[src/rtl/arrhythmia_frame_sequencer.sv]
// Frame-level scheduler for the arrhythmia VAE classifier datapath: latches one input frame,
// walks the per-layer clear lines through fixed cycle budgets and buffers the 2-element result.
module arrhythmia_frame_sequencer #(
  parameter int BITSIZE   = 16,
  parameter int ENC1_CC   = 12,
  parameter int SP1_CC    = 4,
  parameter int ENC2_CC   = 8,
  parameter int LAMBDA_CC = 10,
  parameter int ENC3_CC   = 4,
  parameter int SP3_CC    = 4,
  parameter int ENC4_CC   = 8,
  parameter int SIG_CC    = 4,
  parameter int CNT_W     = 8
) (
  input  logic                  clk,
  input  logic                  reset,
  input  logic                  in_valid,
  output logic                  in_ready,
  input  logic [BITSIZE*10-1:0] x_in,
  output logic [BITSIZE*10-1:0] x_hold,
  output logic                  enc1_start,
  output logic                  enc2_start,
  output logic                  enc3_start,
  output logic                  enc4_start,
  input  logic [BITSIZE*2-1:0]  dp_y,
  output logic [BITSIZE*2-1:0]  y_out,
  output logic                  out_valid,
  input  logic                  out_ready,
  output logic                  busy,
  output logic [3:0]            stage,
  output logic [15:0]           frame_cnt
);

  typedef enum logic [3:0] {
    S_IDLE   = 4'd0,
    S_ENC1   = 4'd1,
    S_SP1    = 4'd2,
    S_ENC2   = 4'd3,
    S_LAMBDA = 4'd4,
    S_ENC3   = 4'd5,
    S_SP3    = 4'd6,
    S_ENC4   = 4'd7,
    S_SIG    = 4'd8,
    S_HOLD   = 4'd9
  } state_t;

  // A budget of 0 is treated as 1 so every timed state lasts at least one cycle.
  function automatic logic [CNT_W-1:0] ld(input int cc);
    if (cc <= 1) return '0;
    return CNT_W'(cc - 1);
  endfunction

  function automatic logic [CNT_W-1:0] load_for(input state_t s);
    case (s)
      S_ENC1:   return ld(ENC1_CC);
      S_SP1:    return ld(SP1_CC);
      S_ENC2:   return ld(ENC2_CC);
      S_LAMBDA: return ld(LAMBDA_CC);
      S_ENC3:   return ld(ENC3_CC);
      S_SP3:    return ld(SP3_CC);
      S_ENC4:   return ld(ENC4_CC);
      S_SIG:    return ld(SIG_CC);
      default:  return '0;
    endcase
  endfunction

  state_t                 state_reg, state_next;
  logic [CNT_W-1:0]       cnt_reg, cnt_next;
  logic [BITSIZE*10-1:0]  x_hold_reg, x_hold_next;
  logic [BITSIZE*2-1:0]   y_out_reg, y_out_next;
  logic                   out_valid_reg, out_valid_next;
  logic [15:0]            frame_cnt_reg, frame_cnt_next;
  logic [3:0]             start_reg, start_next;

  always_ff @(posedge clk or negedge reset) begin
    if (!reset) begin
      state_reg     <= S_IDLE;
      cnt_reg       <= '0;
      x_hold_reg    <= '0;
      y_out_reg     <= '0;
      out_valid_reg <= 1'b0;
      frame_cnt_reg <= '0;
      start_reg     <= 4'hF;
    end else begin
      state_reg     <= state_next;
      cnt_reg       <= cnt_next;
      x_hold_reg    <= x_hold_next;
      y_out_reg     <= y_out_next;
      out_valid_reg <= out_valid_next;
      frame_cnt_reg <= frame_cnt_next;
      start_reg     <= start_next;
    end
  end

  always_comb begin
    state_next     = state_reg;
    cnt_next       = cnt_reg;
    x_hold_next    = x_hold_reg;
    y_out_next     = y_out_reg;
    out_valid_next = out_valid_reg;
    frame_cnt_next = frame_cnt_reg;
    start_next     = start_reg;
    case (state_reg)
      S_IDLE: begin
        if (in_valid) begin
          state_next    = S_ENC1;
          cnt_next      = load_for(S_ENC1);
          x_hold_next   = x_in;
          start_next[0] = 1'b0;
        end
      end
      S_ENC1, S_SP1, S_ENC2, S_LAMBDA, S_ENC3, S_SP3, S_ENC4, S_SIG: begin
        if (cnt_reg == '0) begin
          state_next = state_t'(state_reg + 4'd1);
          cnt_next   = load_for(state_next);
          // The result is sampled exactly once, on the SIG->HOLD edge.
          if (state_reg == S_SIG) begin
            y_out_next     = dp_y;
            out_valid_next = 1'b1;
          end
          if (state_next == S_ENC2) start_next[1] = 1'b0;
          if (state_next == S_ENC3) start_next[2] = 1'b0;
          if (state_next == S_ENC4) start_next[3] = 1'b0;
        end else begin
          cnt_next = cnt_reg - CNT_W'(1);
        end
      end
      S_HOLD: begin
        if (out_valid_reg && out_ready) begin
          state_next     = S_IDLE;
          out_valid_next = 1'b0;
          frame_cnt_next = frame_cnt_reg + 16'd1;
          start_next     = 4'hF;
        end
      end
      default: begin
        state_next = S_IDLE;
        start_next = 4'hF;
      end
    endcase
  end

  assign in_ready   = (state_reg == S_IDLE);
  assign busy       = (state_reg != S_IDLE);
  assign stage      = state_reg;
  assign x_hold     = x_hold_reg;
  assign y_out      = y_out_reg;
  assign out_valid  = out_valid_reg;
  assign frame_cnt  = frame_cnt_reg;
  assign enc1_start = start_reg[0];
  assign enc2_start = start_reg[1];
  assign enc3_start = start_reg[2];
  assign enc4_start = start_reg[3];

endmodule

[config.mk]
export PLATFORM = ihp-sg13g2
export DESIGN_NAME = arrhythmia_frame_sequencer
export DESIGN_NICKNAME = d
export VERILOG_FILES = /design/src/rtl/arrhythmia_frame_sequencer.sv
export SDC_FILE = /design/constraint.sdc
export NUM_CORES = 1
export LEC_CHECK = 0
export ABC_AREA = 0
export BUFFER_PORTS_ARGS = -buffer_cell sg13g2_buf_4
export CORE_MARGIN = 20
export CORE_UTILIZATION = 49
export CTS_CLUSTER_SIZE = 8
export DETAILED_ROUTE_END_ITERATION = 6
export MAX_ROUTING_LAYER = Metal4
export PLACE_DENSITY_LB_ADDON = 0.25
export SYNTH_ARGS = -nofsm -noshare
export SYNTH_HDL_FRONTEND = slang
export SYNTH_SLANG_ARGS = --single-unit
[constraint.sdc]
create_clock -name clk -period 1.45 [get_ports clk]
set_input_delay 0.0725 -clock clk [delete_from_list [all_inputs] [get_ports clk]]
set_output_delay 0.0725 -clock clk [all_outputs]
set_load 0.02 [all_outputs]
== Word level (Yosys, flattened, before mapping) ==
Memory sizes are Yosys's and may differ from the RTL's.
Cells that the tools add are included.
W data, S select, Z words.
Operators by class
  add/sub/neg operators: 3
  shifts and indexed selects: 0
  $lt $le $gt $ge: 0
  eq/ne operators: 19
  multiply operators: 0
  multiplexer cells: 19
  div/mod/pow operators: 0
  reductions and logical operators: 17
  bitwise logic cells: 2
Operators with widths (count)
  $eq A4 B3 Y1 const B: 6
  $add A16 B1 Y16 const B: 1
  $mux W4: 4
  $mux W8: 2
  $pmux W8 S2: 1
  $reduce_and A4 Y1: 4
  $ne A2 B2 Y1 const B: 7
  $eq A4 B2 Y1 const B: 3
  $pmux W4 S3: 1
  $pmux W3 S3: 1
  $reduce_and A3 Y1: 3
  $eq A4 B4 Y1 const B: 2
  $logic_not A8 Y1: 1
  $reduce_or A8 Y1: 1
  $sub A8 B1 Y8 const B: 1
  $mux W1: 7
  $reduce_and A2 Y1: 3
  $add A4 B1 Y4 const B: 1
  $eq A4 B1 Y1 const B: 1
  $logic_not A4 Y1: 1
  $reduce_bool A2 Y1: 2
  $reduce_bool A4 Y1: 1
  $mux W3: 1
  $pmux W1 S3: 1
  3 further kinds: 4
Storage, ports and cells
  memories kept: 1
  logic and storage cells: 71
  RAM bits: 0
  output and inout bits: 219
  input port bits: 196
  ROM bits: 64
  bits in latches: 0
  register bits: 225
Memory list
  (no name shown): words 16, bits a word 4, rd ports 1, clocked after memory_dff 0, write ports 0, line 54  | case (s)

== Depth between registers and ports, before layout ==
Gate-level depths: netlist of run 1.
  depth in word-level cells: 5
  depth in mapped cells: 8

== Worst setup path after synthesis of run 1 ==
No wires, ideal clock.
  kind: reg-to-reg
  from: register state_reg[3], in the netlist stage[3]
  to: register x_hold_reg[0], in the netlist x_hold[0]
  library setup time: 0.119 ns
  data arrival time: 1.139 ns
  stages on the path, launching flop included: 8
  slack: 0.192 ns
  path through: dfrbpq_1 -> buf_4 -> nor4_2 -> nand2_1 -> buf_4 -> buf_4 -> buf_4 -> mux2_1
Between the ends
  longest elaborated chain between the ends: 2
Ends and longest elaborated chain
  start, declared: line 67  | state_t state_reg, state_next;
  start signal, assigned: line 85  | state_reg <= state_next;
  $logic_not A4 Y1
  net in_ready: line 18  | output logic in_ready,
  $reduce_and A2 Y1 (no line)
  end signal, assigned: line 87  | x_hold_reg <= x_hold_next;
  end, declared: line 69  | logic [BITSIZE*10-1:0] x_hold_reg, x_hold_next;
The timed path passes the listed nets, and every way through them passes these cells.
A chain may end at the register's enable or synchronous reset.

== Worst setup path in the final report of run 1 ==
  from: register state_reg[2], in the netlist stage[2]
  to: register cnt_reg[5]
Between the ends
  longest elaborated chain between the ends: 4
  elaborated cells between the ends (all ways): 14
Ends and longest elaborated chain
  $eq A4 B4 Y1 (tied with other cells): line 103  | case (state_reg)
  $reduce_or A8 Y1: line 103
  $reduce_bool A2 Y1 (no line)
  $reduce_and A2 Y1 (no line)
  end signal, assigned: line 86  | cnt_reg <= cnt_next;
  end, declared: line 68  | logic [CNT_W-1:0] cnt_reg, cnt_next;
Several ways; a longest one is shown, not always the timed one.

==> results by stage, run 1 <==
Timing:
- The total count of max-transition violations in the final report is 0.
- The fmax is 737 MHz.
- The max-fanout violation count is 0.
- The smallest clock period supported by the final layout is computed as approximately 1.4 ns.
- The number of hold violations in the final report is 0.
- Of the available clock period, the critical path in the final layout requires slightly above 90%.
- On the final layout, the worst clock skew is between 0.006 and 0.007 ns.
- The worst path meets setup with around 0.093 ns of slack.
- For the pin with the worst max-slew slack, the measured transition is 0.352 ns.
- Measured against its own limit, the worst slew margin works out to 86.0%.
- The setup violation total in the final timing report is 0.

Power and ir drop:
- The part of the power in registers is 48.6%.
- The standby leakage power is 675 nW.
- Net switching is between 20% and 30% of the power.
- The power consumption is 0.0264 W.
- For this design the ratio of total power to cell area is 952 nW/um2.
- The internal power of the cells is 0.0196 W.
- The analysis attributes to net switching a power of 0.00677 W.
- The clock network burns 21.7% of the power.
- The combinational fraction of design power is 29.6%.
- Across the VDD grid, the largest voltage drop is 21100 uV.

Drt:
- The routed design uses 2020 um of Metal4 wire.
- The Metal2 wire length is about 32000 um.
- After detailed routing, the number of remaining DRC violations is 0.
- The number of antenna-violating nets in the routed design is 0.
- The Metal3 wire length is 23500 um.
- Wires add up to 57000 um.
- After detailed routing, no signal wire sits above Metal4.
- The total via count in the routed design is around 8000.
- The detailed router finished its first iteration with between 500 and 600 violations.
- The mean number of vias per cell is 6.23.
- Dividing the detail-routed wire length by the instance count gives around 43 um.
- The number of optimization iterations in the first detailed-route pass is 5.

Floorplan:
- The die area is 49900 um2.
- 415 I/O pins were placed.
- The horizontal extent of the die is 223 um.
- The placeable core area is 32500 um2.
- The tap cell count is 0.
- Once the floorplan was initialized, standard cells occupied 50.8% of the core.
- The height of the chip is 223 um.
- The number of rows created at floorplan is 47.

Yosys:
- Sorting the synthesized cells by how often they occur yields dfrbpq_1 (225), mux2_1 (193), buf_4 (14), nand2_1 (14), inv_1 (13).
- Synthesis instantiated 34 different standard cells from the library.
- The synthesized netlist net count is 792.
- In the synthesized netlist the dominant register cell turns out to be dfrbpq_1.
- The synthesized netlist occupies a cell area of 16500 um2.
- The most common cell in the synthesized netlist is dfrbpq_1.
- After synthesis, the mean cell area works out to 27.7 um2.
- Of the post-synthesis cell area, the dominant cell type holds 66.8%.
- For this run, the number of Yosys warnings is 1.
- Yosys attributes the largest share of cell area to dfrbpq_1 (67%), mux2_1 (21%), buf_4 (1.2%).
- The portion of the post-synthesis area used by sequential elements is 66.8%.
- The gate count after technology mapping is 596.
- The cell type with the highest aggregate area in the netlist is dfrbpq_1.
- The synthesis-stage register bit count is ~230.

Hold path:
- The startpoint of the most critical hold path is x_in[94].
- The worst hold path class is in2reg.
- The count of cells along the worst hold path is 2.

Setup path:
- The kind of critical path is reg2reg.
- For this run, the slowest stage of the critical path takes 0.24 ns.
- At the worst endpoint, the required time is 1.59 ns.
- The number of buffers and inverters on the critical path is 2.
- The startpoint of the lowest-slack register-to-register path is stage[2]$_DFFE_PN0P_.
- The signal arrival time at the worst endpoint is 1.50 ns.
- The critical path capture point type is a flop.
- The largest fanout of any net on the critical path is 7.
- For the worst flop-to-flop path, the logic depth is 6.
- Traced cell by cell, the critical path runs through buf_1, nor3_2, xnor2_1, buf_1, a21oi_1, o21ai_1.
- The cell with the biggest individual delay on the critical path is xnor2_1.
- The critical path startpoint is stage[2]$_DFFE_PN0P_.
- The kind of launch point of the worst setup path is a flop.
- The kind of cell with the highest combined delay along the critical path is buffers and inverters.
- The most numerous cell type found on the critical path is buf_1.
- In this run the number of cells on the critical path is 6.

GRT:
- The initial antenna violation count is 0.
- The via count of the first global-routing pass is 8560.
- Entering global routing, the biggest net connects 9 pins.
- The remaining global-route overflow is 0.
- The total track usage is 19.8%.
- The first-pass GRT wire length is 78600 um.

Clock tree:
- The H-tree was split into 3 levels.
- The number of sinks on the clock net is 225.
- TritonCTS built the clock tree.
- The clock tree root buffer cell is buf_8.
- The maximum count of clock buffers along a single path is 3.
- The number of clock buffers added by TritonCTS is 38.
- The clock transition at the register clock pins on the worst setup and hold paths after CTS is 0.03 ns.
- The later pin in the worst-skew pair is clocked with a latency of roughly 0.29 ns.

Placed design:
- After detailed placement, the total cell area comes to 22800 um2.
- At the placement stage, the worst setup path has a slack of a little over 0.06 ns.
- The congestion estimate from routability-driven global placement came to 0.805.
- The number of placed instances, taps included, is roughly 1100.
- The number of buffer cells added on primary ports is 414.
- Once detailed placement completed, the half-perimeter wirelength came to 34000 um.

Layout:
- The number of standard cells in the final layout excluding fillers is 1313.
- After the last flow step, the layout net total stands at 1506.
- The synthesis-to-finish area growth is 67.9%.
- Cells with a size suffix above 1 make up 37.2% of the layout.
- The fraction of the core area covered by cells at the end of the flow is between 80 and 90%.
- The antenna diode count is 0.
- After routing the design area is 27700 um2.
- The number of flip-flops in the largest register is 160.

Status:
- The flow ran to the end, and the final reports show no timing, DRC or antenna violations.

Run:
- Across the run, the number of max-cap violations was 0.
[path summary, 6_finish.rpt]
kind	end	slack [ns]
worst max-delay path	cnt_reg[5]$_DFFE_PN0P_	0.09
worst min-delay path	x_hold[94]$_DFFE_PN0P_	0.03
worst max register to register	cnt_reg[5]$_DFFE_PN0P_	0.09
worst min register to register	cnt_reg[7]$_DFFE_PN0P_	0.28
max in group asynchronous	x_hold[139]$_DFFE_PN0P_	0.79
min in group asynchronous	x_hold[20]$_DFFE_PN0P_	0.14
[worst reg2reg max path, stage delays in order, from the launching register on]
cell and delay, ns:
dfrbpq_1 0.20, buf_1 0.13, nor3_2 0.18, xnor2_1 0.24, buf_1 0.20, a21oi_1 0.12, o21ai_1 0.14
[metrics by stage]
stage               hold slack (ns)  TNS, ns
finish                       0.0313        0
global route              -0.000767  -0.0151
CTS                         0.00543        0
detailed placement            0.268        0
global placement              0.267        0
floorplan                     0.170        0
[placed cells by master (no fill, tap or decap), drive strengths merged, types with 3 or more instances in the layout]
master,count
a21o,7
a21oi,10
and2,3
buf,561
dfrbpq,225
dlygate4sd3,191
inv,14
mux2,193
nand2,15
nand3,12
nand4,6
nor2,11
nor3,8
nor4,11
o21ai,10
xnor2,9
xor2,11
[per-layer routing]
| metal | GRT usage [%] | up-vias |
|---|---|---|
| Metal1 | - | 3735 |
| Metal2 | 37.7 | 4203 |
| Metal3 | 20.7 | 242 |
| Metal4 | 0.618 | 0 |
| Metal5 | - | - |
[area by class of cell]
cell class / instances / area, um2
sequential: 225 / 11000
timing repair buffer: 710 / 9970
multi-input combinational: 322 / 4920
fill: 826 / 4790
clock buffer: 42 / 1710
inverter: 13 / 70.8
clock inverter: 1 / 5.44
[timing repair]
| action | 4_1_cts | 5_1_grt |
|---|---|---|
| hold endpoints to repair | 191 | 0 |
| setup buffers | 0 | 3 |
| setup endpoints to repair | 0 | 29 |
| resized for setup | 0 | 5 |
| hold buffers | 191 | 0 |
[power by group through the flow]
stage / Sequential, W / Combinational [W] / Clock [W]
after global placement: 0.0126 / 0.00702 / 0
after detailed placement: 0.0126 / 0.00711 / 0
after CTS: 0.0126 / 0.00750 / 0.00562
after global routing: 0.0130 / 0.00817 / 0.00593
after floorplan: 0.0136 / 0.00218 / 0
final: 0.0128 / 0.00781 / 0.00573
[kinds of logic (layout without fill, tap and decap cells)]
| kind of cell | Yosys count | after routing | synth area share [%] |
|---|---|---|---|
| AOI/OAI and AO/OA | 31 | 31 | 1.95 |
| buffers and inverters | 49 | 766 | 3.46 |
| xor gates and xnor gates | 20 | 20 | 1.76 |
| muxes | 194 | 194 | 21.5 |
| and+or+nand+nor | 77 | 77 | 4.55 |
| DFF | 225 | 225 | 66.8 |
Power figures use the tool's default switching activity.
==> run 2, diff against run 1 <==
Settings changed: CELL_PAD_IN_SITES_DETAIL_PLACEMENT set to 2, CELL_PAD_IN_SITES_GLOBAL_PLACEMENT set to 2, CORE_UTILIZATION 49 to 34.
==> results by stage, run 2 (synthesis gave the netlist of run 1 again) <==
Status:
- The run finished with clean final reports.

Timing:
- Setup repair after global routing left no endpoint under its margin.
- The post-route setup TNS is 0 ns.
- Across all hold checks on the routed design, the worst slack comes to about 0.11 ns.
- Setup violations remaining at the end of the flow were counted as 0.
- Dividing the final minimum period by the clock period gives 90.0%.
- For the pin with the worst max-slew slack, the measured transition is roughly 0.34 ns.
- The worst path in the final design needs a cycle of 1.31 ns, including I/O delays and setup.
- The total count of max-transition violations in the final report was 0.
- The number of hold violations in the final report is 0.
- The relative slew slack is between 80% and 90%.
- The max-fanout violation count came to 0.
- The fmax is between 700 and 800 MHz.
- Between clock sinks in the finished design, the worst skew comes to 0.00731 ns.

Floorplan:
- The flow inserted 0 tap cells.
- 415 I/O pins were placed.
- In this run the horizontal extent of the chip is between 200 and 300 um.
- The placeable core area is 47400 um2.
- The die area is 67700 um2.
- In this run the core area contains 57 standard-cell rows.
- From bottom edge to top edge, the die measures around 260 um.
- The initial cell density of the core is around a third.

GRT:
- The total track usage is around 16%.
- The via count of the first global-routing pass is just under 9000.
- The first-pass GRT wire length is 86400 um.
- The initial antenna violation count is 0.
- The remaining global-route overflow is 0.
- The pin count of the biggest net entering global routing is 9.

Setup path:
- The worst endpoint required time is 1.62 ns.
- STA classifies the critical path startpoint as a flop.
- The largest fanout of any net on the critical path is 8.
- The kind of critical path is reg2reg.
- The critical path capture point type is a flop.
- Data arrives at the worst endpoint at 1.47 ns.

Clock tree:
- Clock-pin slew was measured on the worst setup and hold paths at 0.03 ns.
- CTS built an H-tree with a depth of 3.
- The tree is rooted in a buf_8.
- The clock tree from TritonCTS is built.
- The clock reaches the later pin of the worst-skew pair after between 0.2 and 0.3 ns.
- The number of sinks on the clock net is 225.
- The TritonCTS buffer count is 38.
- The maximum count of clock buffers along a single path is 3.

Power and ir drop:
- Total power for the finished layout comes to 0.0265 W.
- Power spread over the standard cell area amounts to approximately 950 nW/um2.
- In this run the static leakage power is 1520 nW.
- The worst IR drop on VDD is 11500 uV.

Layout:
- The antenna diode count is 0.
- In the layout the commonest cells are buf_4 (423), dfrbpq_1 (225), mux2_1 (193), dlygate4sd3_1 (193), buf_1 (87).
- The fraction of layout cells with a size suffix above 1 is between 30% and 40%.
- The count of cells in the finished layout, fillers not included, comes to 1327.
- The number of flip-flops in the largest register is 160.
- The most frequent standard cell in the layout excluding fill and tap cells is buf_4.
- The fraction of the core area covered by cells at the end of the flow is a little under 60%.
- After the last flow step, the layout net total stands at 1520.
- Relative to the synthesized area, the layout overhead comes to 69.0%.
- After filler insertion, the fill cell instance count of the layout stands at 2453.

Drt:
- Summed over all nets, wire length on Metal4 after detailed routing comes to between 900 and 1000 um.
- Summing over every cut layer, the via total after detailed routing is 7818.
- The first routing iteration left between 300 and 400 violations.
- Dividing the detail-routed wire length by the instance count gives 46.2 um.
- Wire segments on Metal3 add up to 25800 um in the final route.
- The mean number of vias per cell is 5.89.
- The number of design rule violations left after detail routing is 0.
- The number of optimization iterations in the first detailed-route pass is 4.
- The post-detailed-routing wire length is roughly 61000 um.
- The detail route stage leaves a number of antenna-violating nets equal to 0.
- After detailed routing, the wire length on Metal2 is approximately 35000 um.

Placed design:
- The HPWL after detailed placement is 39300 um.
- In this run the tool buffered the top-level ports with 414 buffer cells.
- After detailed placement, the design holds a cell count of 1088.
- The weighted congestion reported at the end of routability-driven placement is 0.812.

Hold path:
- The min-delay analysis places its worst path in the category in2reg.

Run:
- The tool flagged a number of max-cap violations equal to 0.
[run 2: final timing paths]
kind / start / end / slack, ns / cells past startpoint
worst max-delay path: cnt_reg[1]$_DFFE_PN0P_ / y_out[22]$_DFFE_PN0P_ / 0.14 / 6
worst min-delay path: out_ready / out_valid$_DFFE_PN0P_ / 0.11 / 4
worst max register to register: cnt_reg[1]$_DFFE_PN0P_ / y_out[22]$_DFFE_PN0P_ / 0.14 / 6
worst min register to register: frame_cnt[15]$_DFFE_PN0P_ / frame_cnt[15]$_DFFE_PN0P_ / 0.29 / 1
max in group asynchronous: reset / x_hold[100]$_DFFE_PN0P_ / 0.46 / 5
min in group asynchronous: reset / x_hold[0]$_DFFE_PN0P_ / 0.38 / 2
[run 2: what timing repair did]
item                                   CTS  global route
setup endpoints to repair                0             1
gates resized for setup                  0             0
setup buffers                            0             3
hold buffers                           193             0
endpoints found under the hold margin  193             0
[run 2: critical path, cell delays in order (launching register included)]
cell and delay [ns]:
dfrbpq_1 0.22, or4_2 0.28, nor2_1 0.09, and2_1 0.12, buf_8 0.10, buf_2 0.15
mux2_1 0.20
[run 2: per-layer routing]
metal / track usage (%) / part of all wire (%) / up-vias
Metal1: - / - / 3759
Metal2: 30.8 / 56 / 3969
Metal3: 17.3 / 42 / 90
Metal4: 0.261 / 1.6 / 0
Metal5: - / 0 / -
[run 2: metrics by stage]
step                      worst slack (ns)  area, um2
after floorplan                      0.192      16500
after global placement               0.178      23000
after detailed placement            0.0885      23000
after CTS                           0.0862      27900
after global routing                0.0361      27900
final                                0.144      27900
[run 2: cell type report]
class / instances / area [um2] / area share [%]
clock inverters: 1 / 5.44 / 0.0195
flip-flops and latches: 225 / 11000 / 39.5
multi-input cells: 322 / 4900 / 17.6
repair buffers: 724 / 10200 / 36.5
inverters: 13 / 70.8 / 0.254
clock buffers: 42 / 1710 / 6.13
[run 2: power breakdown]
| group | total (W) | internal, W | switching (W) |
|---|---|---|---|
| logic | 0.00789 | 0.00421 | 0.00369 |
| registers | 0.0128 | 0.0117 | 0.00115 |
| clock network | 0.00578 | 0.00376 | 0.00202 |
